This run uses the ASAP7 PDK with modified .lib files. The gates' delay, capacitance and power values were changed, so the results differ from those of the original ASAP7. The other PDK files (.lef, .gds, wire RC) are unchanged.

`config.mk`:
```
export PLATFORM = asap7
export DESIGN_NAME = issue_queue
export DESIGN_NICKNAME = d
export VERILOG_FILES = /design/src/rtl/issue_queue.sv
export SDC_FILE = /design/constraint.sdc
export NUM_CORES = 1
export LEC_CHECK = 0
export BUFFER_PORTS_ARGS = -buffer_cell BUFx2_ASAP7_75t_R
export CORE_MARGIN = 1
export CORE_UTILIZATION = 40
export CORNER = TC
export CTS_CLUSTER_SIZE = 28
export DETAILED_ROUTE_END_ITERATION = 12
export GPL_TIMING_DRIVEN = 1
export PLACE_DENSITY = 0.65
export SLEW_MARGIN = 30
export SYNTH_ARGS = -nofsm -noshare
export SYNTH_HDL_FRONTEND = slang
export SYNTH_SLANG_ARGS = --single-unit
export TC_NLDM_LIB_FILES = /design/modified/asap7sc7p5t_AO_RVT_TT_nldm_211120.lib /design/modified/asap7sc7p5t_INVBUF_RVT_TT_nldm_220122.lib /design/modified/asap7sc7p5t_OA_RVT_TT_nldm_211120.lib /design/modified/asap7sc7p5t_SIMPLE_RVT_TT_nldm_211120.lib /design/modified/asap7sc7p5t_SEQ_RVT_TT_nldm_220123.lib
```
`constraint.sdc`:
```
# times in ps, capacitances in fF
create_clock -name clk -period 530 [get_ports clk]
set_input_delay 53 -clock clk [delete_from_list [all_inputs] [get_ports clk]]
set_output_delay 53 -clock clk [all_outputs]
set_load 1 [all_outputs]
```
`src/rtl/issue_queue.sv`:
```
// Age-ordered, compacting issue queue: tracks per-register readiness, wakes entries
// from the writeback bus and presents the oldest fully-ready uop for issue.
package iq_pkg;
  localparam int UOP_TAG_W = 7;

  typedef struct packed {
    logic [15:0]          id;
    logic [UOP_TAG_W-1:0] rs1;
    logic                 rs1_valid;
    logic [UOP_TAG_W-1:0] rs2;
    logic                 rs2_valid;
    logic [UOP_TAG_W-1:0] rd;
    logic                 rd_valid;
  } uop_t;
endpackage

module issue_queue
  import iq_pkg::*;
#(
  parameter int DEPTH = 8,
  parameter int PHY_RF_DEPTH = 128,
  localparam int TAG_W = $clog2(PHY_RF_DEPTH)
) (
  input  logic             clk,
  input  logic             rst,
  input  uop_t             uop_in,
  input  logic             uop_in_valid,
  output logic             full,
  input  logic             cdb_valid,
  input  logic [TAG_W-1:0] cdb_tag,
  output uop_t             uop_out,
  output logic             uop_out_valid,
  input  logic             issue_ready,
  input  logic             flush
);

  localparam int IDX_W = $clog2(DEPTH);
  localparam int CNT_W = $clog2(DEPTH + 1);

  logic [CNT_W-1:0]        count;
  uop_t                    ent_uop [DEPTH];
  logic [DEPTH-1:0]        ent_valid;
  logic [DEPTH-1:0]        ent_rs1_rdy;
  logic [DEPTH-1:0]        ent_rs2_rdy;
  logic [PHY_RF_DEPTH-1:0] phys_ready;

  logic                    sel_found;
  logic [IDX_W-1:0]        sel_idx;
  logic                    do_issue;
  logic                    do_enq;
  logic                    enq_rs1_rdy;
  logic                    enq_rs2_rdy;
  logic [CNT_W-1:0]        wr_pos;
  logic [DEPTH-1:0]        woke1;
  logic [DEPTH-1:0]        woke2;
  logic [DEPTH:0]          valid_ext;
  logic [DEPTH:0]          rdy1_ext;
  logic [DEPTH:0]          rdy2_ext;
  uop_t                    n_uop [DEPTH];
  logic [DEPTH-1:0]        n_valid;
  logic [DEPTH-1:0]        n_rs1_rdy;
  logic [DEPTH-1:0]        n_rs2_rdy;
  logic [CNT_W-1:0]        n_count;
  logic [PHY_RF_DEPTH-1:0] n_phys_ready;

  // Oldest-first select: scanning downward leaves the lowest ready index.
  always_comb begin
    sel_found = 1'b0;
    sel_idx   = '0;
    for (int i = DEPTH - 1; i >= 0; i--) begin
      if (ent_valid[i] && ent_rs1_rdy[i] && ent_rs2_rdy[i]) begin
        sel_found = 1'b1;
        sel_idx   = IDX_W'(i);
      end else begin
        sel_found = sel_found;
        sel_idx   = sel_idx;
      end
    end
  end

  assign uop_out       = ent_uop[sel_idx];
  assign uop_out_valid = sel_found;
  assign full          = (count == CNT_W'(DEPTH));
  assign do_issue      = sel_found && issue_ready;
  assign do_enq        = uop_in_valid && !full;
  assign wr_pos        = count - CNT_W'(do_issue);

  // A source matching this cycle's writeback is captured ready at enqueue.
  assign enq_rs1_rdy = !uop_in.rs1_valid || phys_ready[uop_in.rs1]
                       || (cdb_valid && (cdb_tag == TAG_W'(uop_in.rs1)));
  assign enq_rs2_rdy = !uop_in.rs2_valid || phys_ready[uop_in.rs2]
                       || (cdb_valid && (cdb_tag == TAG_W'(uop_in.rs2)));

  // Wakeup of queued entries; registered, so it is seen by select one cycle later.
  always_comb begin
    for (int i = 0; i < DEPTH; i++) begin
      woke1[i] = ent_rs1_rdy[i] | (cdb_valid & ent_uop[i].rs1_valid
                                   & (TAG_W'(ent_uop[i].rs1) == cdb_tag));
      woke2[i] = ent_rs2_rdy[i] | (cdb_valid & ent_uop[i].rs2_valid
                                   & (TAG_W'(ent_uop[i].rs2) == cdb_tag));
    end
  end

  assign valid_ext = {1'b0, ent_valid};
  assign rdy1_ext  = {1'b0, woke1};
  assign rdy2_ext  = {1'b0, woke2};

  // Compaction on issue, then append the new uop behind the youngest survivor.
  always_comb begin
    for (int i = 0; i < DEPTH; i++) begin
      if (do_issue && (i >= int'(sel_idx))) begin
        n_valid[i]   = valid_ext[i+1];
        n_rs1_rdy[i] = rdy1_ext[i+1];
        n_rs2_rdy[i] = rdy2_ext[i+1];
        n_uop[i]     = ent_uop[(i+1) % DEPTH];
      end else begin
        n_valid[i]   = ent_valid[i];
        n_rs1_rdy[i] = woke1[i];
        n_rs2_rdy[i] = woke2[i];
        n_uop[i]     = ent_uop[i];
      end
      if (do_enq && (i == int'(wr_pos))) begin
        n_valid[i]   = 1'b1;
        n_rs1_rdy[i] = enq_rs1_rdy;
        n_rs2_rdy[i] = enq_rs2_rdy;
        n_uop[i]     = uop_in;
      end else begin
        n_valid[i]   = n_valid[i];
      end
    end
    n_count = count + CNT_W'(do_enq) - CNT_W'(do_issue);
  end

  // Register readiness: writeback sets, a new producer clears (clear wins).
  always_comb begin
    n_phys_ready = phys_ready;
    if (cdb_valid) begin
      n_phys_ready[cdb_tag] = 1'b1;
    end else begin
      n_phys_ready = n_phys_ready;
    end
    if (do_enq && uop_in.rd_valid) begin
      n_phys_ready[uop_in.rd] = 1'b0;
    end else begin
      n_phys_ready = n_phys_ready;
    end
  end

  // Control state; flush empties the queue but keeps register readiness.
  always_ff @(posedge clk) begin
    if (rst) begin
      count       <= '0;
      ent_valid   <= '0;
      ent_rs1_rdy <= '0;
      ent_rs2_rdy <= '0;
      phys_ready  <= '1;
    end else if (flush) begin
      count       <= '0;
      ent_valid   <= '0;
      ent_rs1_rdy <= '0;
      ent_rs2_rdy <= '0;
    end else begin
      count       <= n_count;
      ent_valid   <= n_valid;
      ent_rs1_rdy <= n_rs1_rdy;
      ent_rs2_rdy <= n_rs2_rdy;
      phys_ready  <= n_phys_ready;
    end
  end

  // Payload storage; only meaningful where the matching valid bit is set.
  always_ff @(posedge clk) begin
    ent_uop <= n_uop;
  end

endmodule

```
`asap7_excerpts/config.mk`:
```
# Excerpt of asap7/config.mk
# A value set with ?= is a default, which the design's own settings replace.
export DONT_USE_CELLS          = *x1p*_ASAP7* *xp*_ASAP7*
export DONT_USE_CELLS          += SDF* ICG*
export MIN_ROUTING_LAYER       ?= M2
export MIN_CLK_ROUTING_LAYER   ?= M4
export MAX_ROUTING_LAYER       ?= M7
```
`asap7_excerpts/tech.lef`:
```
# Excerpt of asap7/lef/asap7_tech_1x_201209.lef
LAYER M2
  TYPE ROUTING ;
  DIRECTION HORIZONTAL ;
  WIDTH 0.018 ;
  PITCH 0.045 0.036 ;
END M2
LAYER M3
  TYPE ROUTING ;
  DIRECTION VERTICAL ;
  PITCH 0.036 ;
  WIDTH 0.018 ;
END M3
LAYER M4
  TYPE ROUTING ;
  DIRECTION HORIZONTAL ;
  PITCH 0.048 ;
  WIDTH 0.024 ;
END M4
LAYER M5
  TYPE ROUTING ;
  DIRECTION VERTICAL ;
  PITCH 0.048 ;
  WIDTH 0.024 ;
END M5
LAYER M6
  TYPE ROUTING ;
  DIRECTION HORIZONTAL ;
  PITCH 0.064 ;
  WIDTH 0.032 ;
END M6
LAYER M7
  TYPE ROUTING ;
  DIRECTION VERTICAL ;
  PITCH 0.064 ;
  WIDTH 0.032 ;
  TYPE ROUTING ;
  DIRECTION VERTICAL ;
END M7
# Excerpt of asap7/lef/asap7sc7p5t_28_R_1x_220121a.lef
SITE asap7sc7p5t
  CLASS CORE ;
  SIZE 0.054 BY 0.270 ;
END asap7sc7p5t
```
`asap7_excerpts/setRC.tcl`:
```
# Excerpt of asap7/setRC.tcl
# kohm/um and fF/um, for estimates until the routed wires are extracted.
set_layer_rc -layer M2 -resistance 4.62311E-02 -capacitance 1.84542E-01
set_layer_rc -layer M3 -resistance 3.63251E-02 -capacitance 1.53955E-01
set_layer_rc -layer M4 -resistance 2.03083E-02 -capacitance 1.89434E-01
set_layer_rc -layer M5 -resistance 1.93005E-02 -capacitance 1.71593E-01
set_layer_rc -layer M6 -resistance 1.18619E-02 -capacitance 1.76146E-01
set_layer_rc -layer M7 -resistance 1.25311E-02 -capacitance 1.47030E-01
set_wire_rc -signal -resistance 3.23151E-02 -capacitance 1.73323E-01
set_wire_rc -clock -resistance 5.13971E-02 -capacitance 1.44549E-01
```
`asap7_excerpts/modified/cells.lib`:
```
/* modified .lib: these are not the original PDK's values */
/* Excerpt of the modified library that the flow read. It holds, for a selection of cell families,
   the type with the most instances after synthesis (run 1). Some cells of the worst setup path
   after synthesis (run 1) are included. Delay tables are given for some arcs of that path, cut to
   the rows and columns near its slews and loads. Where several tables fit an arc's edges, the
   slowest sets its delay; tables that set no delay on this path are left out. The other tables are
   samples, cut to their first index points. Units and nominal conditions, the same in each file,
   are given once. Other cells, attributes and tables are omitted. */
/* /design/modified/asap7sc7p5t_AO_RVT_TT_nldm_211120.lib (modified) */
library (asap7sc7p5t_AO_RVT_TT_nldm_211120) {
  delay_model : table_lookup;
  capacitive_load_unit (1,ff);
  leakage_power_unit : "1pW";
  time_unit : "1ps";
  voltage_unit : "1V";
  nom_voltage : 0.7;
  lu_table_template (delay_template_7x7_x1) {
    variable_1 : input_net_transition;
    variable_2 : total_output_net_capacitance;
  }
  power_lut_template (power_template_7x7_x1) {
    variable_1 : input_transition_time;
    variable_2 : total_output_net_capacitance;
  }
  cell (AO21x1_ASAP7_75t_R) {
    area : 0.08748;
    leakage_power () {
      value : 138.32;
    }
    pin (Y) {
      direction : output;
      function : "(A1 * A2) + (B)";
      max_capacitance : 46.08;
      internal_power () {
        related_pin : "B";
        when : "(!A1 * !A2)";
        rise_power (power_template_7x7_x1) {
          index_1 ("5, 10, 20");
          index_2 ("0.72, 1.44, 2.88");
          values ( \
            "0.153629, 0.159792, 0.164836", \
            "0.147306, 0.15312, 0.158351", \
            "0.141111, 0.146011, 0.152611" \
          );
        }
      }
    }
    pin (A1) {
      direction : input;
      capacitance : 0.572706;
      rise_capacitance : 0.572706;
      fall_capacitance : 0.563903;
    }
    pin (A2) {
      direction : input;
      capacitance : 0.587121;
      rise_capacitance : 0.587121;
      fall_capacitance : 0.586698;
    }
    pin (B) {
      direction : input;
      capacitance : 0.587859;
      rise_capacitance : 0.581445;
      fall_capacitance : 0.587859;
    }
  }
  cell (AOI21x1_ASAP7_75t_R) {
    area : 0.11664;
    pin (Y) {
      direction : output;
      function : "(!A1 * !B) + (!A2 * !B)";
      max_capacitance : 23.04;
      timing () {
        related_pin : "A2";
        timing_sense : negative_unate;
        timing_type : combinational;
        cell_fall (delay_template_7x7_x1) {
          index_1 ("20, 40");
          index_2 ("0.72, 1.44");
          values ( \
            "10.307, 12.5597", \
            "13.048, 15.7726" \
          );
        }
      }
    }
    pin (A1) {
      direction : input;
      capacitance : 1.1459;
      rise_capacitance : 1.13179;
      fall_capacitance : 1.1459;
    }
    pin (A2) {
      direction : input;
      capacitance : 0.992188;
      rise_capacitance : 0.992188;
      fall_capacitance : 0.991339;
    }
    pin (B) {
      direction : input;
      capacitance : 1.1684;
      rise_capacitance : 1.1684;
      fall_capacitance : 1.16637;
    }
  }
}
/* /design/modified/asap7sc7p5t_INVBUF_RVT_TT_nldm_220122.lib (modified) */
library (asap7sc7p5t_INVBUF_RVT_TT_nldm_211120) {
  lu_table_template (delay_template_7x7_x1) {
    variable_1 : input_net_transition;
    variable_2 : total_output_net_capacitance;
  }
  cell (BUFx2_ASAP7_75t_R) {
    area : 0.0729;
    leakage_power () {
      value : 197.818;
    }
    pin (Y) {
      direction : output;
      function : "A";
      max_capacitance : 92.16;
    }
    pin (A) {
      direction : input;
      capacitance : 0.486194;
      rise_capacitance : 0.486194;
      fall_capacitance : 0.486149;
    }
  }
  cell (BUFx3_ASAP7_75t_R) {
    area : 0.08748;
    pin (Y) {
      direction : output;
      function : "A";
      max_capacitance : 92.16;
      timing () {
        related_pin : "A";
        timing_sense : positive_unate;
        timing_type : combinational;
        cell_fall (delay_template_7x7_x1) {
          index_1 ("5, 10, 20, 40");
          index_2 ("1.44, 2.88, 5.76, 11.52, 23.04");
          values ( \
            "17.8043, 20.1874, 24.2092, 31.3247, 44.9023", \
            "19.6162, 22.006, 26.0263, 33.1659, 46.7522", \
            "23.5641, 25.9329, 29.9309, 36.8894, 50.4631", \
            "30.2046, 32.6966, 36.8272, 43.9934, 57.4391" \
          );
        }
      }
    }
    pin (A) {
      direction : input;
      capacitance : 0.572927;
      rise_capacitance : 0.572927;
      fall_capacitance : 0.572905;
    }
  }
  cell (INVx1_ASAP7_75t_R) {
    area : 0.04374;
    leakage_power () {
      value : 104.876;
    }
    pin (Y) {
      direction : output;
      function : "!A";
      max_capacitance : 46.08;
      timing () {
        related_pin : "A";
        timing_sense : negative_unate;
        timing_type : combinational;
        cell_rise (delay_template_7x7_x1) {
          index_1 ("5, 10");
          index_2 ("0.72, 1.44, 2.88");
          values ( \
            "4.00615, 5.70792, 9.03379", \
            "5.04563, 6.73722, 10.0415" \
          );
        }
      }
    }
    pin (A) {
      direction : input;
      capacitance : 0.68812;
      rise_capacitance : 0.68812;
      fall_capacitance : 0.687808;
    }
  }
}
/* /design/modified/asap7sc7p5t_OA_RVT_TT_nldm_211120.lib (modified) */
library (asap7sc7p5t_OA_RVT_TT_nldm_211120) {
  lu_table_template (delay_template_7x7_x1) {
    variable_1 : input_net_transition;
    variable_2 : total_output_net_capacitance;
  }
  power_lut_template (power_template_7x7_x1) {
    variable_1 : input_transition_time;
    variable_2 : total_output_net_capacitance;
  }
  cell (OA211x2_ASAP7_75t_R) {
    area : 0.11664;
    leakage_power () {
      value : 285.203;
    }
    pin (Y) {
      direction : output;
      function : "(A1 * B * C) + (A2 * B * C)";
      max_capacitance : 92.16;
      timing () {
        related_pin : "A2";
        timing_sense : positive_unate;
        timing_type : combinational;
        cell_fall (delay_template_7x7_x1) {
          index_1 ("20, 40");
          index_2 ("1.44, 2.88");
          values ( \
            "36.8673, 40.9401", \
            "43.7276, 47.75" \
          );
        }
      }
      internal_power () {
        related_pin : "C";
        when : "(!A1 * A2 * B)";
        rise_power (power_template_7x7_x1) {
          index_1 ("5, 10");
          index_2 ("1.44, 2.88, 5.76");
          values ( \
            "0.277326, 0.286435, 0.298074", \
            "0.274421, 0.283735, 0.296174" \
          );
        }
      }
    }
    pin (A1) {
      direction : input;
      capacitance : 0.522258;
      rise_capacitance : 0.516942;
      fall_capacitance : 0.522258;
    }
    pin (A2) {
      direction : input;
      capacitance : 0.553092;
      rise_capacitance : 0.552817;
      fall_capacitance : 0.553092;
    }
    pin (B) {
      direction : input;
      capacitance : 0.421379;
      rise_capacitance : 0.421379;
      fall_capacitance : 0.414677;
    }
    pin (C) {
      direction : input;
      capacitance : 0.432766;
      rise_capacitance : 0.432766;
      fall_capacitance : 0.423566;
    }
  }
  cell (OA33x2_ASAP7_75t_R) {
    area : 0.1458;
    pin (Y) {
      direction : output;
      function : "(A1 * B1) + (A1 * B2) + (A1 * B3) + (A2 * B1) + (A2 * B2) + (A2 * B3) + (A3 * B1) + (A3 * B2) + (A3 * B3)";
      max_capacitance : 92.16;
      timing () {
        related_pin : "A1";
        timing_sense : positive_unate;
        timing_type : combinational;
        when : "(!A2 * !A3 * B1 * B2 * !B3)";
        cell_fall (delay_template_7x7_x1) {
          index_1 ("10, 20, 40");
          index_2 ("1.44, 2.88, 5.76");
          values ( \
            "43.332, 47.9571, 55.2294", \
            "45.3794, 50.0016, 57.2708", \
            "49.4232, 54.0449, 61.3117" \
          );
        }
      }
    }
    pin (A1) {
      direction : input;
      capacitance : 0.551856;
      rise_capacitance : 0.550688;
      fall_capacitance : 0.551856;
    }
    pin (A2) {
      direction : input;
      capacitance : 0.519838;
      rise_capacitance : 0.519658;
      fall_capacitance : 0.519838;
    }
    pin (A3) {
      direction : input;
      capacitance : 0.588972;
      rise_capacitance : 0.588972;
      fall_capacitance : 0.580288;
    }
    pin (B1) {
      direction : input;
      capacitance : 0.587282;
      rise_capacitance : 0.580158;
      fall_capacitance : 0.587282;
    }
    pin (B2) {
      direction : input;
      capacitance : 0.56654;
      rise_capacitance : 0.559746;
      fall_capacitance : 0.56654;
    }
    pin (B3) {
      direction : input;
      capacitance : 0.626023;
      rise_capacitance : 0.626023;
      fall_capacitance : 0.626011;
    }
  }
}
/* /design/modified/asap7sc7p5t_SIMPLE_RVT_TT_nldm_211120.lib (modified) */
library (asap7sc7p5t_SIMPLE_RVT_TT_nldm_211120) {
  lu_table_template (delay_template_7x7_x1) {
    variable_1 : input_net_transition;
    variable_2 : total_output_net_capacitance;
  }
  cell (AND2x2_ASAP7_75t_R) {
    area : 0.08748;
    leakage_power () {
      value : 173.752;
    }
    pin (Y) {
      direction : output;
      function : "(A * B)";
      max_capacitance : 92.16;
      timing () {
        related_pin : "A";
        timing_sense : positive_unate;
        timing_type : combinational;
        cell_rise (delay_template_7x7_x1) {
          index_1 ("5, 10, 20");
          index_2 ("1.44, 2.88");
          values ( \
            "11.3805, 13.4791", \
            "12.0899, 14.1822", \
            "13.442, 15.5306" \
          );
        }
      }
    }
    pin (A) {
      direction : input;
      capacitance : 0.41566;
      rise_capacitance : 0.41566;
      fall_capacitance : 0.404289;
    }
    pin (B) {
      direction : input;
      capacitance : 0.452637;
      rise_capacitance : 0.452381;
      fall_capacitance : 0.452637;
    }
  }
  cell (FAx1_ASAP7_75t_R) {
    area : 0.20412;
    leakage_power () {
      value : 244.017;
    }
    pin (CON) {
      direction : output;
      function : "(!A * !B) + (!A * !CI) + (!B * !CI)";
      max_capacitance : 46.08;
      timing () {
        related_pin : "A";
        timing_sense : negative_unate;
        timing_type : combinational;
        cell_rise (delay_template_7x7_x1) {
          index_1 ("5, 10");
          index_2 ("0.72, 1.44, 2.88");
          values ( \
            "19.6236, 25.3801, 36.8302", \
            "21.2582, 27.0696, 38.5056" \
          );
        }
      }
    }
    pin (SN) {
      direction : output;
      function : "(A * B * !CI) + (A * !B * CI) + (!A * B * CI) + (!A * !B * !CI)";
      max_capacitance : 46.08;
    }
    pin (A) {
      direction : input;
      capacitance : 1.80869;
      rise_capacitance : 1.80506;
      fall_capacitance : 1.80869;
    }
    pin (B) {
      direction : input;
      capacitance : 1.97674;
      rise_capacitance : 1.9759;
      fall_capacitance : 1.97674;
    }
    pin (CI) {
      direction : input;
      capacitance : 1.47952;
      rise_capacitance : 1.47738;
      fall_capacitance : 1.47952;
    }
  }
  cell (NAND2x1_ASAP7_75t_R) {
    area : 0.08748;
    leakage_power () {
      value : 134.116;
    }
    pin (Y) {
      direction : output;
      function : "(!A) + (!B)";
      max_capacitance : 46.08;
      timing () {
        related_pin : "A";
        timing_sense : negative_unate;
        timing_type : combinational;
        cell_rise (delay_template_7x7_x1) {
          index_1 ("5, 10");
          index_2 ("0.72, 1.44, 2.88");
          values ( \
            "7.26397, 9.33891, 13.386", \
            "8.46475, 10.6078, 14.6413" \
          );
        }
      }
    }
    pin (A) {
      direction : input;
      capacitance : 1.23773;
      rise_capacitance : 1.23773;
      fall_capacitance : 1.19246;
    }
    pin (B) {
      direction : input;
      capacitance : 1.23791;
      rise_capacitance : 1.23605;
      fall_capacitance : 1.23791;
    }
  }
  cell (NOR2x1_ASAP7_75t_R) {
    area : 0.08748;
    leakage_power () {
      value : 136.224;
    }
    pin (Y) {
      direction : output;
      function : "(!A * !B)";
      max_capacitance : 46.08;
      timing () {
        related_pin : "A";
        timing_sense : negative_unate;
        timing_type : combinational;
        cell_rise (delay_template_7x7_x1) {
          index_1 ("5, 10, 20");
          index_2 ("0.72, 1.44");
          values ( \
            "5.50771, 7.17269", \
            "6.40001, 8.07812", \
            "7.81672, 9.68403" \
          );
        }
      }
    }
    pin (A) {
      direction : input;
      capacitance : 0.931265;
      rise_capacitance : 0.896281;
      fall_capacitance : 0.931265;
    }
    pin (B) {
      direction : input;
      capacitance : 0.945977;
      rise_capacitance : 0.945977;
      fall_capacitance : 0.94368;
    }
  }
  cell (OR3x1_ASAP7_75t_R) {
    area : 0.08748;
    leakage_power () {
      value : 150.155;
    }
    pin (Y) {
      direction : output;
      function : "(A) + (B) + (C)";
      max_capacitance : 46.08;
      timing () {
        related_pin : "B";
        timing_sense : positive_unate;
        timing_type : combinational;
        cell_fall (delay_template_7x7_x1) {
          index_1 ("10, 20");
          index_2 ("0.72, 1.44");
          values ( \
            "19.428, 21.8662", \
            "21.0569, 23.4962" \
          );
        }
      }
    }
    pin (A) {
      direction : input;
      capacitance : 0.656575;
      rise_capacitance : 0.656575;
      fall_capacitance : 0.654247;
    }
    pin (B) {
      direction : input;
      capacitance : 0.613899;
      rise_capacitance : 0.601335;
      fall_capacitance : 0.613899;
    }
    pin (C) {
      direction : input;
      capacitance : 0.614216;
      rise_capacitance : 0.60048;
      fall_capacitance : 0.614216;
    }
  }
  cell (XNOR2x2_ASAP7_75t_R) {
    area : 0.16038;
    leakage_power () {
      value : 333.517;
    }
    pin (Y) {
      direction : output;
      function : "(A * B) + (!A * !B)";
      max_capacitance : 92.16;
      timing () {
        related_pin : "A";
        timing_sense : positive_unate;
        timing_type : combinational;
        when : "B";
        cell_rise (delay_template_7x7_x1) {
          index_1 ("5, 10");
          index_2 ("1.44, 2.88");
          values ( \
            "14.5237, 16.9748", \
            "15.2894, 17.7402" \
          );
        }
      }
    }
    pin (A) {
      direction : input;
      capacitance : 0.894843;
      rise_capacitance : 0.890922;
      fall_capacitance : 0.894843;
    }
    pin (B) {
      direction : input;
      capacitance : 0.86512;
      rise_capacitance : 0.86512;
      fall_capacitance : 0.768908;
    }
  }
}
/* /design/modified/asap7sc7p5t_SEQ_RVT_TT_nldm_220123.lib (modified) */
library (asap7sc7p5t_SEQ_RVT_TT_nldm_220123) {
  lu_table_template (delay_template_7x7) {
    variable_1 : input_net_transition;
    variable_2 : total_output_net_capacitance;
  }
  power_lut_template (passive_power_template_7x1) {
    variable_1 : input_transition_time;
  }
  cell (DFFHQNx1_ASAP7_75t_R) {
    area : 0.2916;
    leakage_power () {
      value : 415.824;
    }
    pin (QN) {
      direction : output;
      function : "IQN";
      max_capacitance : 46.08;
      timing () {
        related_pin : "CLK";
        timing_sense : non_unate;
        timing_type : rising_edge;
        cell_fall (delay_template_7x7) {
          index_1 ("5, 10, 20");
          index_2 ("1.44, 2.88, 5.76");
          values ( \
            "35.9467, 41.8509, 50.6736", \
            "37.1802, 43.085, 51.908", \
            "39.504, 45.4076, 54.2327" \
          );
        }
      }
    }
    pin (CLK) {
      direction : input;
      capacitance : 0.526957;
      rise_capacitance : 0.526658;
      fall_capacitance : 0.526957;
      internal_power () {
        when : "(!D * !QN)";
        fall_power (passive_power_template_7x1) {
          index_1 ("5, 10");
          values ( \
            "0.998476, 0.992505" \
          );
        }
      }
    }
    pin (D) {
      direction : input;
      capacitance : 0.620292;
      rise_capacitance : 0.620292;
      fall_capacitance : 0.616834;
    }
    ff (IQN,IQNN) {
      clocked_on : "CLK";
      next_state : "!D";
    }
  }
}
```
# results with the modified .lib
; Yosys cells after proc, flatten, opt, wreduce, memory -nomap -nowiden
; Cells that the tools add are included.
[word_totals]
inputBits = 53
out_inout_bits = 42
wordCells = 311
register_bits = 476
[op_classes]
reduce_logical = 55
n_lt_le_gt_ge = 14
add_sub_neg = 3
n_eq_ne = 26
n_bitwise = 52
n_mux = 93
[ops]
columns = cell, count
row1 = 40-bit two-way mux, 18
row2 = 128-bit two-way mux, 2
row3 = 128-bit AND, 1
row4 = 128-bit NOT, 1
row5 = 128-bit bitwise OR, 1
row6 = 7-bit == test, 18
row7 = 40-bit binary-select mux with 3-bit select, 1
row8 = 1-bit two-way mux, 60
row9 = 1-bit logical AND, 38
row10 = 1-bit AND, 32
row11 = 7-bit by 8-bit less-than comparator with 1-bit output (second input constant), 4
row12 = 3-bit two-way mux, 8
row13 = 4-bit == test (first input constant), 4
row14 = 1-bit bitwise OR, 16
row15 = 2-bit nonzero test, 8
row16 = 1-bit binary-select mux with 7-bit select, 2
row17 = 1-bit demux with 7-bit select, 2
row18 = 7-bit by 1-bit greater-or-equal comparator with 1-bit output (second input constant), 2
row19 = 3-bit greater-or-equal comparator (first input constant), 3
row20 = 3-bit by 4-bit == test with 1-bit output (first input constant), 2
row21 = 4-bit by 1-bit subtractor with 4-bit output, 2
row22 = 1-bit by 3-bit greater-or-equal comparator with 1-bit output (first input constant), 2
row23 = 2-bit by 3-bit greater-or-equal comparator with 1-bit output (first input constant), 2
row24 = 4-bit by 1-bit adder with 4-bit output, 1
row25 = other kinds (8), 13

; Longest topological paths before layout
; Gate-level depths: netlist (run 1).
[logic_depth]
ltp_word = 15
depth_mapped = 11
ltp_nobuf = 9

; Worst setup path before layout (run 1)
; No wires, ideal clock.
[synth_path]
path_type = register to output
start = reg ent_valid[4]
end = out uop_out[38] (netlist bit)
path_stages_with_launch = 10
arrival_ps = 291.3
required_ps = 477.0
path_buffers = 3
setup_slack_ps = 185.7
path_cell_list = DFFHQNx1 OA33x2 OAI21x1 AOI21x1 BUFx3 BUFx3 BUFx3 OA211x2 OR3x1 OA21x2
[synth_lines]
columns = element, line
row1 = "start, declared", 42  ; logic [DEPTH-1:0] ent_valid;
row2 = "start signal, assigned", 164  ; ent_valid <= n_valid;
row3 = "end, declared", 31  ; output uop_t uop_out,

; Use of the excerpt's cells after synthesis (run 1)
[synth_cells_by_type]
columns = lib_cell, count, total_area_um2
row1 = DFFHQNx1, 476, 138.802
row2 = OA211x2, 458, 53.421
row3 = AO21x1, 368, 32.193
row4 = NAND2x1, 361, 31.580
row5 = BUFx2, 308, 22.453
row6 = INVx1, 253, 11.066
row7 = AND2x2, 167, 14.609
row8 = AOI21x1, 129, 15.047
row9 = NOR2x1, 109, 9.535
row10 = OR3x1, 95, 8.311
row11 = XNOR2x2, 84, 13.472
row12 = BUFx3, 38, 3.324
row13 = OA33x2, 4, 0.583
row14 = FAx1, 1, 0.204
row15 = types not in the excerpt (27), 659, 87.305
row16 = total, 3510, 441.905

; Slew, load and delay along the worst setup path after synthesis (run 1)
; No wires, ideal clock.
[synth_launch]
path_type = register to output
launch_clk_at_ps = 0.0
[synth_arcs]
columns = lib_cell, arc, edges, in_slew_ps, fanout, load_cap_fF, arc_delay_ps, out_arrival_ps
row1 = DFFHQNx1, CLK->QN, rise->fall, 0.0, 4, 2.33, 38.4, 38.4
row2 = OA33x2, A1->Y, fall->fall, 22.1, 6, 5.09, 56.0, 94.4
row3 = OAI21x1, B->Y, fall->rise, 30.5, 2, 1.58, 15.4, 109.8
row4 = AOI21x1, A2->Y, rise->fall, 23.4, 2, 1.06, 11.9, 121.6
row5 = BUFx3, A->Y, fall->fall, 15.4, 10, 5.04, 27.1, 148.8
row6 = BUFx3, A->Y, fall->fall, 17.1, 10, 8.71, 32.4, 181.1
row7 = BUFx3, A->Y, fall->fall, 25.6, 10, 9.26, 36.1, 217.3
row8 = OA211x2, A2->Y, fall->fall, 27.1, 1, 0.61, 37.0, 254.2
row9 = OR3x1, B->Y, fall->fall, 13.1, 1, 0.60, 19.5, 273.8
row10 = OA21x2, B->Y, fall->fall, 7.7, 1, 1.00, 17.5, 291.3
[synth_capture]
arrival_ps = 291.3
required_ps = 477.0
setup_slack_ps = 185.7

# results with the modified .lib
==> reports/results.ini, run 1 <==
[cells_and_area]
multi_input_area_um2=263.4
register_area_um2=138.8
fin_nets=3459
diodes=0
syn_to_final_growth_pct=3.029
nFillCells=5335
fin_area_um2=455.3
final_layout_size_suffix_gt1_share_pct=35.09

[detailed_routing]
drc=0
drtIter0Drc=866
dr.pass1.iters=4
routed_wl_mm=12.67
ant_nets=0
routed_via_density=9.272
via_count=34590
wl_per_cell_um=3.396

[worst_setup_path]
path_delay_family=compound AO/OA/AOI/OAI gates
r2r_start=ent_valid[5]
crit_chain=OA33x2, OAI21x1, AOI21x1, BUFx10, OA211x2, AO21x1, OA21x2, BUFx2
critPathRequiredTime_ps=477
crit_path_end_kind=output port
crit_fanout=63
cp.arrival_ps=473
cp_num_buf_inv=2
max_stage_delay_ps=59
critPathSlowestCell=OA211x2
startpoint=ent_valid[4]
r2r_slack_ps=114
worst_setup_path_start_kind=register
worstSetupPathType=register to output port

[placed_design]
postPlaceCellArea_um2=438.4
post-dp-hpwl_mm=8.020
port_buffers=94
gp_congestion=0.5935

[timing]
fin_skew_ps=15.43
grt_setup_unrepaired=yes
fmax_mhz=1901
slew_headroom_pct=30.72
fin_crit_sh_pct=99.27
setup-tns-final_ps=0
fin_crit_ps=526.1
setup_viol=0
hold_viol=0
tightest_slew_ps=221.7
report.final.slew_viol_count=0

[floorplan]
core_area_um2=1094
dieHeight_um=35.24
die_area_um2=1242
start_util_pct=40.40
die_w_um=35.24
core.rowCount=122
pin_count=95

[power]
p_leak_nw=613.5
peakVddDrop_mv=3.722
powerDensity_nw_per_um2=10060

[yosys]
yosys-top-cells-area=DFFHQNx1 (31%), OA211x2 (12%), AO21x1 (7.3%)
ys.flop_type=DFFHQNx1
avgSynthCellArea_um2=0.1259
synth_area_um2=441.9
synth_seq_cells=476
async_reset_ff_share_pct=0
synth-warning-count=1
synth_top_area_share_pct=31.41
syn_nets=3564
netlist_top_cells_count=DFFHQNx1 (476), OA211x2 (458), AO21x1 (368)
synth_top_cell_by_area=DFFHQNx1
synth_most_common_cell=DFFHQNx1
synthDistinctLibCells=41
yosysSeqAreaShare_pct=31.41
syn_inst=3510

[flow_run]
drv_cap=0

[clock_tree]
clk_latency_ps=120
cts.path.max_buffers=3
clk_pin_slew_ps=18
cts_tree=done
cts_sinks=476
cts_made_buffers=31
htreeDepth=1
clock-root-buffer=BUFx8

[global_route]
grt_pass1_wl_mm=18.20
grtUsageTotal_pct=11.87
grt_max_degree=75
grt_pass1_vias=29160
grt_overflow_total=0

[run_status]
status=finished clean

[hold_path]
hp-class=primary input to register
worstHoldStart=flush

-- cells by family after synthesis --
| group | Yosys count | share of synthesized area (%) |
|---|---|---|
| adder cells (fa/ha/maj) | 1 | 0.04619 |
| XOR/XNOR | 93 | 3.375 |
| AO/OA/AOI/OAI | 1387 | 37.12 |
| buffers and inverters | 620 | 9.044 |
| AND/OR/NAND/NOR | 933 | 19.00 |
| flip-flops | 476 | 31.41 |
-- final timing paths --
path	end	depth (start not counted)
setup reg to reg	ent_uop[178]	8
hold / removal	phys_ready[90]	4
setup / recovery	uop_out[29]	8
hold reg to reg	ent_uop[31]	2
-- per-stage QoR --
stage | power (mW) | util, % | cells | hold slack, ps | setup slack (ps)
2_1_floorplan | 3.369 | - | 3510 | 51.31 | 185.7
3_3_place_gp | 3.463 | 39.90 | 3608 | 52.23 | 126.0
5_1_grt | 4.653 | 41.62 | 3731 | 0.9249 | -0.06856
6_report | 4.581 | 41.62 | 3731 | 6.986 | 3.864
3_5_place_dp | 3.469 | 40.08 | 3616 | 52.81 | 115.6
4_1_cts | 4.577 | 41.59 | 3730 | 0.2396 | 0.3033
-- routing by layer --
metal  routed length, um  vias up  track usage, %
M3                  6270     2563           24.71
M1                     -    12280               -
M6                     4        0               0
M5                   237        6           1.532
M4                  1433      206           2.438
M7                     0        -               0
M2                  4723    19540           28.72
-- layout by cell type, fill, tap and decap left out, types with 109 or more instances in the layout --
cell	n
AOI21x1	129
AO21x1	363
OA211x2	458
NAND2x1	360
INVx1	253
DFFHQNx1	476
AOI211x1	161
AND2x2	166
BUFx2	152
NOR2x1	109
-- timing repair --
action	CTS	global route
pin swaps	1	15
cloned	1	0
hold buffers	60	0
hold endpoints to repair	272	0
endpoints found under the setup margin	18	35
gates resized for setup	3	6
setup buffers	0	1
-- sequential cells by signal, indices dropped and copies added (netlist names) --
| register | cells |
|---|---|
| phys_ready | 128 |
| ent_uop | 320 |
| ent_rs2_rdy | 8 |
| ent_valid | 8 |
| ent_rs1_rdy | 8 |
| count | 4 |
-- worst reg2reg max path, stage delays in order, from the launching register on --
cell and delay [ps]:
DFFHQNx1 46, OA33x2 34, BUFx3 26, AND4x1 36, NOR2x1 25, OR4x1 34, AO21x2 80, OA211x2 94
AO21x2 25
-- report_power, final --
part / switching (mW) / internal (mW) / total, mW
logic: 0.310 / 0.699 / 1.01
clock network: 0.443 / 0.716 / 1.16
registers: 0.174 / 2.24 / 2.41
-- cell type report --
cell class                 count  area share (%)
tap                          306           1.960
multi-input combinational   2415           57.86
clock inverter                15          0.2882
timing repair buffer         228           4.643
clock buffer                  38           2.331
inverter                     253           2.431
sequential                   476           30.49
Power figures use the tool's default switching activity.
==> inputs of run 2 (changes only) <==
- ABC_AREA: default -> 1
- PLACE_DENSITY: 0.65 -> default
- PLACE_DENSITY_LB_ADDON: default -> 0.25
# results with the modified .lib
==> run 2 against run 1 <==
Synthesized area rose by 30%. Sequential share of layout area decreased by 7.0 points. Clock-buffer cell count increased by 11. Cell area is 30% higher. Non-clock buffer count is 1 lower. Highest routed layer is now M5. Worst hold slack better by 1.2 ps. Cell count is 47% higher. First-iteration DRC count down 35%. Maximum frequency is 2.7% higher. Clock skew down 3.7 ps.
==> reports/results.ini, run 2 <==
[detailed_routing]
dr.pass1.iters=5
ant_nets=0
routed_via_density=7.337
drtIter0Drc=567
via_count=40160
routed_wl_mm=14.74
wl_per_cell_um=2.693
drc=0

[yosys]
synthSimpleGateAreaFrac_pct=53.87
yosysSeqAreaShare_pct=24.21
synth_seq_cells=476
synth_compound_area_share_pct=6.695
synth_comb_area_leader=simple AND/OR/NAND/NOR gates
netlist_top_cells_count=INVx1 (927), AND2x2 (817), NOR2x1 (718)
synth_xor_area_share_pct=3.051
syn_nets=5246
yosys-top-cells-area=DFFHQNx1 (24%), NOR3x1 (17%), AND2x2 (12%)
synthDistinctLibCells=35
synth_fa_ha_area_share_pct=0.03560
synth_top_cell_by_area=DFFHQNx1
synth_area_um2=573.4
synth_most_common_cell=INVx1
synth_top_area_share_pct=24.21
avgSynthCellArea_um2=0.1104
ys.flop_type=DFFHQNx1
async_reset_ff_share_pct=0
synth-warning-count=1
syn_inst=5192

[worst_setup_path]
critPathSlowestCell=NOR2x1
worstSetupPathType=register to output port
cp.arrival_ps=459
startpoint=ent_valid[6]
crit_path_end_kind=output port
r2r_cells=13
path_depth=11
worst_setup_path_start_kind=register
critPathRequiredTime_ps=477
r2r-end=ent_uop[50]
crit_chain=INVx1, AND3x1, OA21x2, NOR2x1, NOR2x1, INVx3, BUFx6f, OR3x1, AND3x1, NOR2x1, BUFx2
worstSetupEndpoint=uop_out[14]
cpMostUsedCell=NOR2x1
r2r_slack_ps=140
r2r_start=ent_valid[3]
crit_fanout=33
path_delay_family=simple AND/OR/NAND/NOR gates
cp_num_buf_inv=4
max_stage_delay_ps=58

[timing]
slew_headroom_pct=33.28
fin_skew_ps=11.72
fin_crit_sh_pct=96.69
setup_viol=0
fmax_mhz=1951
report.final.slew_viol_count=0
hold_viol=0
holdWs_ps=8.147
fin_crit_ps=512.4
tightest_slew_ps=213.5
grt_setup_unrepaired=no
setup-tns-final_ps=0

[clock_tree]
cts_sinks=476
cts_made_buffers=34
clock-root-buffer=BUFx8
clk_pin_slew_ps=20
htreeDepth=2
cts.path.max_buffers=3
clk_latency_ps=106
cts_tree=done
cts_setup_buffers=0

[cells_and_area]
syn_to_final_growth_pct=3.023
diodes=0
nFillCells=7166
regMostFlops=ent_uop
mostFrequentLayoutCells=INVx1 (921), AND2x2 (817), NOR2x1 (718)
finalNonFillerCells=5473
fin_nets=5155
largest_reg_flops=320
final_layout_size_suffix_gt1_share_pct=28.94
reg_top3=ent_uop (320), phys_ready (128)
layout_commonest_cell=INVx1

[floorplan]
pin_count=95
die_area_um2=1589
core_area_um2=1419
core.rowCount=139
die_w_um=39.86
start_util_pct=40.42
dieHeight_um=39.86

[run_status]
status=finished clean

[power]
powerDensity_nw_per_um2=7782
peakVddDrop_mv=4.506
p_leak_nw=825.8

[global_route]
grtUsageTotal_pct=10.93
grt_overflow_total=0
grt_pass1_wl_mm=21.29
grt_pass1_vias=34650
grt_max_degree=86

[placed_design]
placed_cells=5341
port_buffers=94
gp_congestion=0.5748
post-dp-hpwl_mm=9.337

[hold_path]
hp-class=primary input to register
worstHoldStart=uop_in_valid

[flow_run]
drv_cap=0

==> run 2: changes by cell type after synthesis, moves of 64 or more <==
cell / previous run / this run
XNOR2x2: 84 / 13
AO21x1: 368 / 4
XOR2x2: 9 / 95
NOR2x1: 109 / 718
AND3x1: 67 / 214
INVx1: 253 / 927
AOI211x1: 161 / 0
NOR3x1: 11 / 618
AOI21x1: 129 / 65
OA211x2: 458 / 129
AND2x2: 167 / 817
==> run 2: layout make-up <==
cell class | instances | area, um^2 | share of cell area (%)
inverter | 928 | 40.72 | 6.894
sequential | 476 | 138.8 | 23.50
clock buffer | 49 | 13.06 | 2.211
clock inverter | 11 | 1.283 | 0.2172
timing repair buffer | 227 | 21.74 | 3.680
tap | 348 | 10.15 | 1.718
multi-input combinational | 3434 | 365.0 | 61.78
==> run 2: worst min-delay path by stage <==
stage | end | cells past startpoint | slack, ps
floorplan | ent_valid[4] | 3 | 46
global placement | ent_uop[307] | 3 | 47
detailed placement | ent_uop[312] | 3 | 47
CTS | count[1] | 3 | 0.5
global route | count[3] | 5 | 1
finish | count[3] | 5 | 8
==> run 2: logic make-up (layout without fill, tap and decap cells) <==
kind of cell               Yosys count  count (layout)
AOI/OAI and AO/OA                  341             341
buffers and inverters             1282            1215
adders and majority gates            1               1
DFF                                476             476
xor gates and xnor gates           109             109
and+or+nand+nor                   2983            2983
==> run 2: per-stage QoR <==
step / instance area (um^2) / utilization [%] / worst slack [ps] / power (mW)
finish: 590.7 / 41.64 / 17.55 / 4.597
detailed placement: 569.5 / 40.15 / 115.4 / 3.324
floorplan: 573.4 / - / 241.2 / 3.216
global route: 590.7 / 41.64 / 0.6322 / 4.683
CTS: 588.6 / 41.49 / 15.91 / 4.606
global placement: 567.9 / 40.03 / 118.1 / 3.321
==> run 2: routing by layer <==
| metal | vias to the layer above | GRT usage, % | share of wire (%) | wire length [um] |
|---|---|---|---|---|
| M3 | 1851 | 22.71 | 49 | 7201 |
| M5 | 0 | 1.404 | 1.7 | 244 |
| M7 | - | 0 | 0 | 0 |
| M6 | 0 | 0 | 0 | 0 |
| M2 | 22440 | 27.15 | 42 | 6236 |
| M1 | 15700 | - | - | - |
| M4 | 173 | 1.546 | 7.2 | 1059 |
==> run 2: power breakdown <==
| group | leakage, nW | switching [mW] | internal, mW |
|---|---|---|---|
| sequential | 192 | 0.140 | 2.18 |
| clock | 31.7 | 0.460 | 0.861 |
| combinational | 602 | 0.403 | 0.550 |
==> run 2: tightest hold or removal path: cells and delay by family <==
kind            cells  cell delay, ps
compound gates      1              19
buf+inv             1              19
simple gates        3              30
==> run 2: timing repair <==
item / 4_1_cts / 5_1_grt
hold endpoints to repair: 189 / 0
setup endpoints to repair: 5 / 0
resized for setup: 1 / 0
hold buffers: 64 / 0
==> inputs of run 3 (changes only) <==
- MAX_ROUTING_LAYER: default -> M5
# results with the modified .lib
==> run 3 against run 2 <==
Non-clock buffer count up 6. Utilization up 0.067 points. Critical path depth is 5 higher. Clock power barely moved. Cell area is 0.16% higher. Combinational power is 0.4% lower. Clock-buffer cell count rose by 1.
==> reports/results.ini, run 3 (synthesis gave the netlist of run 2 again) <==
[floorplan]
die_area_um2=1589
die_w_um=39.86
pin_count=95
core_area_um2=1419
dieHeight_um=39.86
core.rowCount=139
start_util_pct=40.42

[worst_setup_path]
path_delay_family=simple AND/OR/NAND/NOR gates
critPathSlowestCell=DFFHQNx1
cp_num_buf_inv=5
cp.arrival_ps=422
crit_fanout=25
max_stage_delay_ps=45
crit_chain=INVx1, AND3x1, INVx1, AOI21x1, NOR2x1, NOR2x1, NOR2x1, NOR2x1, NOR2x2, BUFx6f, BUFx3, AND2x2, OR3x1, AND2x2, NOR2x1, BUFx2
crit_path_end_kind=output port
worstSetupPathType=register to output port
worst_setup_path_start_kind=register
cpMostUsedCell=NOR2x1
critPathRequiredTime_ps=477

[clock_tree]
cts_tree=done
cts_sinks=476
cts_made_buffers=34
cts.path.max_buffers=3
clk_latency_ps=107
clk_pin_slew_ps=17
htreeDepth=2
clock-root-buffer=BUFx8

[run_status]
status=finished clean

[global_route]
grt_pass1_vias=34590
grt_pass1_wl_mm=21.28
grtUsageTotal_pct=14.17
grt_overflow_total=0
grt_max_degree=86

[timing]
slew_headroom_pct=28.44
report.final.slew_viol_count=0
hold_viol=0
setup-tns-final_ps=0
fin_crit_sh_pct=89.54
setup_viol=0
fin_skew_ps=12.60
tightest_slew_ps=229.0
fmax_mhz=2107
fin_crit_ps=474.6
grt_setup_unrepaired=no

[placed_design]
placed_cells=5350
gp_congestion=0.6247
port_buffers=94
post-dp-hpwl_mm=9.274

[cells_and_area]
layout_commonest_cell=INVx1
diodes=0
fin_nets=5161
regMostFlops=ent_uop
finalNonFillerCells=5479
final_layout_size_suffix_gt1_share_pct=29.04
mostFrequentLayoutCells=INVx1 (921), AND2x2 (817), NOR2x1 (717)
syn_to_final_growth_pct=3.189
reg_top3=ent_uop (320), phys_ready (128)
largest_reg_flops=320

[power]
peakVddDrop_mv=5.744
p_leak_nw=829.5
powerDensity_nw_per_um2=7793

[detailed_routing]
routed_wl_mm=14.69
dr.pass1.iters=4
routed_via_density=7.233
ant_nets=0
drtIter0Drc=612
via_count=39630
drc=0
wl_per_cell_um=2.682

[hold_path]
hp-class=primary input to register

[flow_run]
drv_cap=0

==> run 3: cell count changes in the layout (fill, tap and decap cells not counted), sizes merged <==
cell and change:
INV -1, BUF +7
==> run 3: tightest hold or removal path, cell delays in order <==
cell,delay [ps]
BUFx2,16
BUFx2,32
NOR2x1,10
NOR3x1,8
==> run 3: per-layer routing <==
metal | track usage, % | routed length [um] | part of all wire (%)
M2 | 27.02 | 6289 | 43
M3 | 22.65 | 7130 | 49
M4 | 1.659 | 1049 | 7.1
M5 | 1.289 | 223 | 1.5
M6 | - | 0 | 0
M7 | - | 0 | 0
==> run 3: what timing repair did <==
item / in CTS / in global routing
setup endpoints to repair: 0 / 4
endpoints found under the hold margin: 196 / 0
hold buffers: 60 / 0
gates resized for setup: 0 / 1
setup buffers: 0 / 0
==> run 3: area by class of cell <==
type | instances | area (um^2)
fillers | 7300 | 827.0
multi-input cells | 3434 | 365.0
flip-flops and latches | 476 | 138.8
inverters | 928 | 40.71
repair buffers | 233 | 22.44
clock buffers | 50 | 13.30
well taps | 348 | 10.15
clock inverters | 10 | 1.254
==> run 3: worst paths after layout <==
path                            slack, ps          from           end  cells past startpoint
worst max-delay path                   55  ent_valid[6]    uop_out[2]                     16
worst min-delay path                   10     uop_in[8]   ent_uop[48]                      4
worst max register to register        120  ent_valid[3]  ent_uop[204]                     16
worst min register to register         37  ent_uop[204]  ent_uop[244]                      3
==> run 3: power by group <==
part / total (mW) / leakage [nW] / internal [mW] / switching (mW)
clock: 1.34 / 32.1 / 0.876 / 0.462
sequential: 2.32 / 192 / 2.18 / 0.140
combinational: 0.950 / 605 / 0.550 / 0.399
total: 4.61 / 830 / 3.61 / 1.00
==> run 3: metrics by stage <==
stage          hold slack [ps]  total power [mW]  setup slack (ps)  instance area, um^2  util, %
3_5_place_dp             47.27             3.320             129.9                570.6    40.22
6_report                 10.05             4.611             55.43                591.7    41.71
4_1_cts                 0.6572             4.618             14.83                589.5    41.55
2_1_floorplan            45.79             3.216             241.2                573.4        -
5_1_grt                  4.036             4.698             30.67                591.7    41.71
3_3_place_gp             47.11             3.316             117.1                569.0    40.11
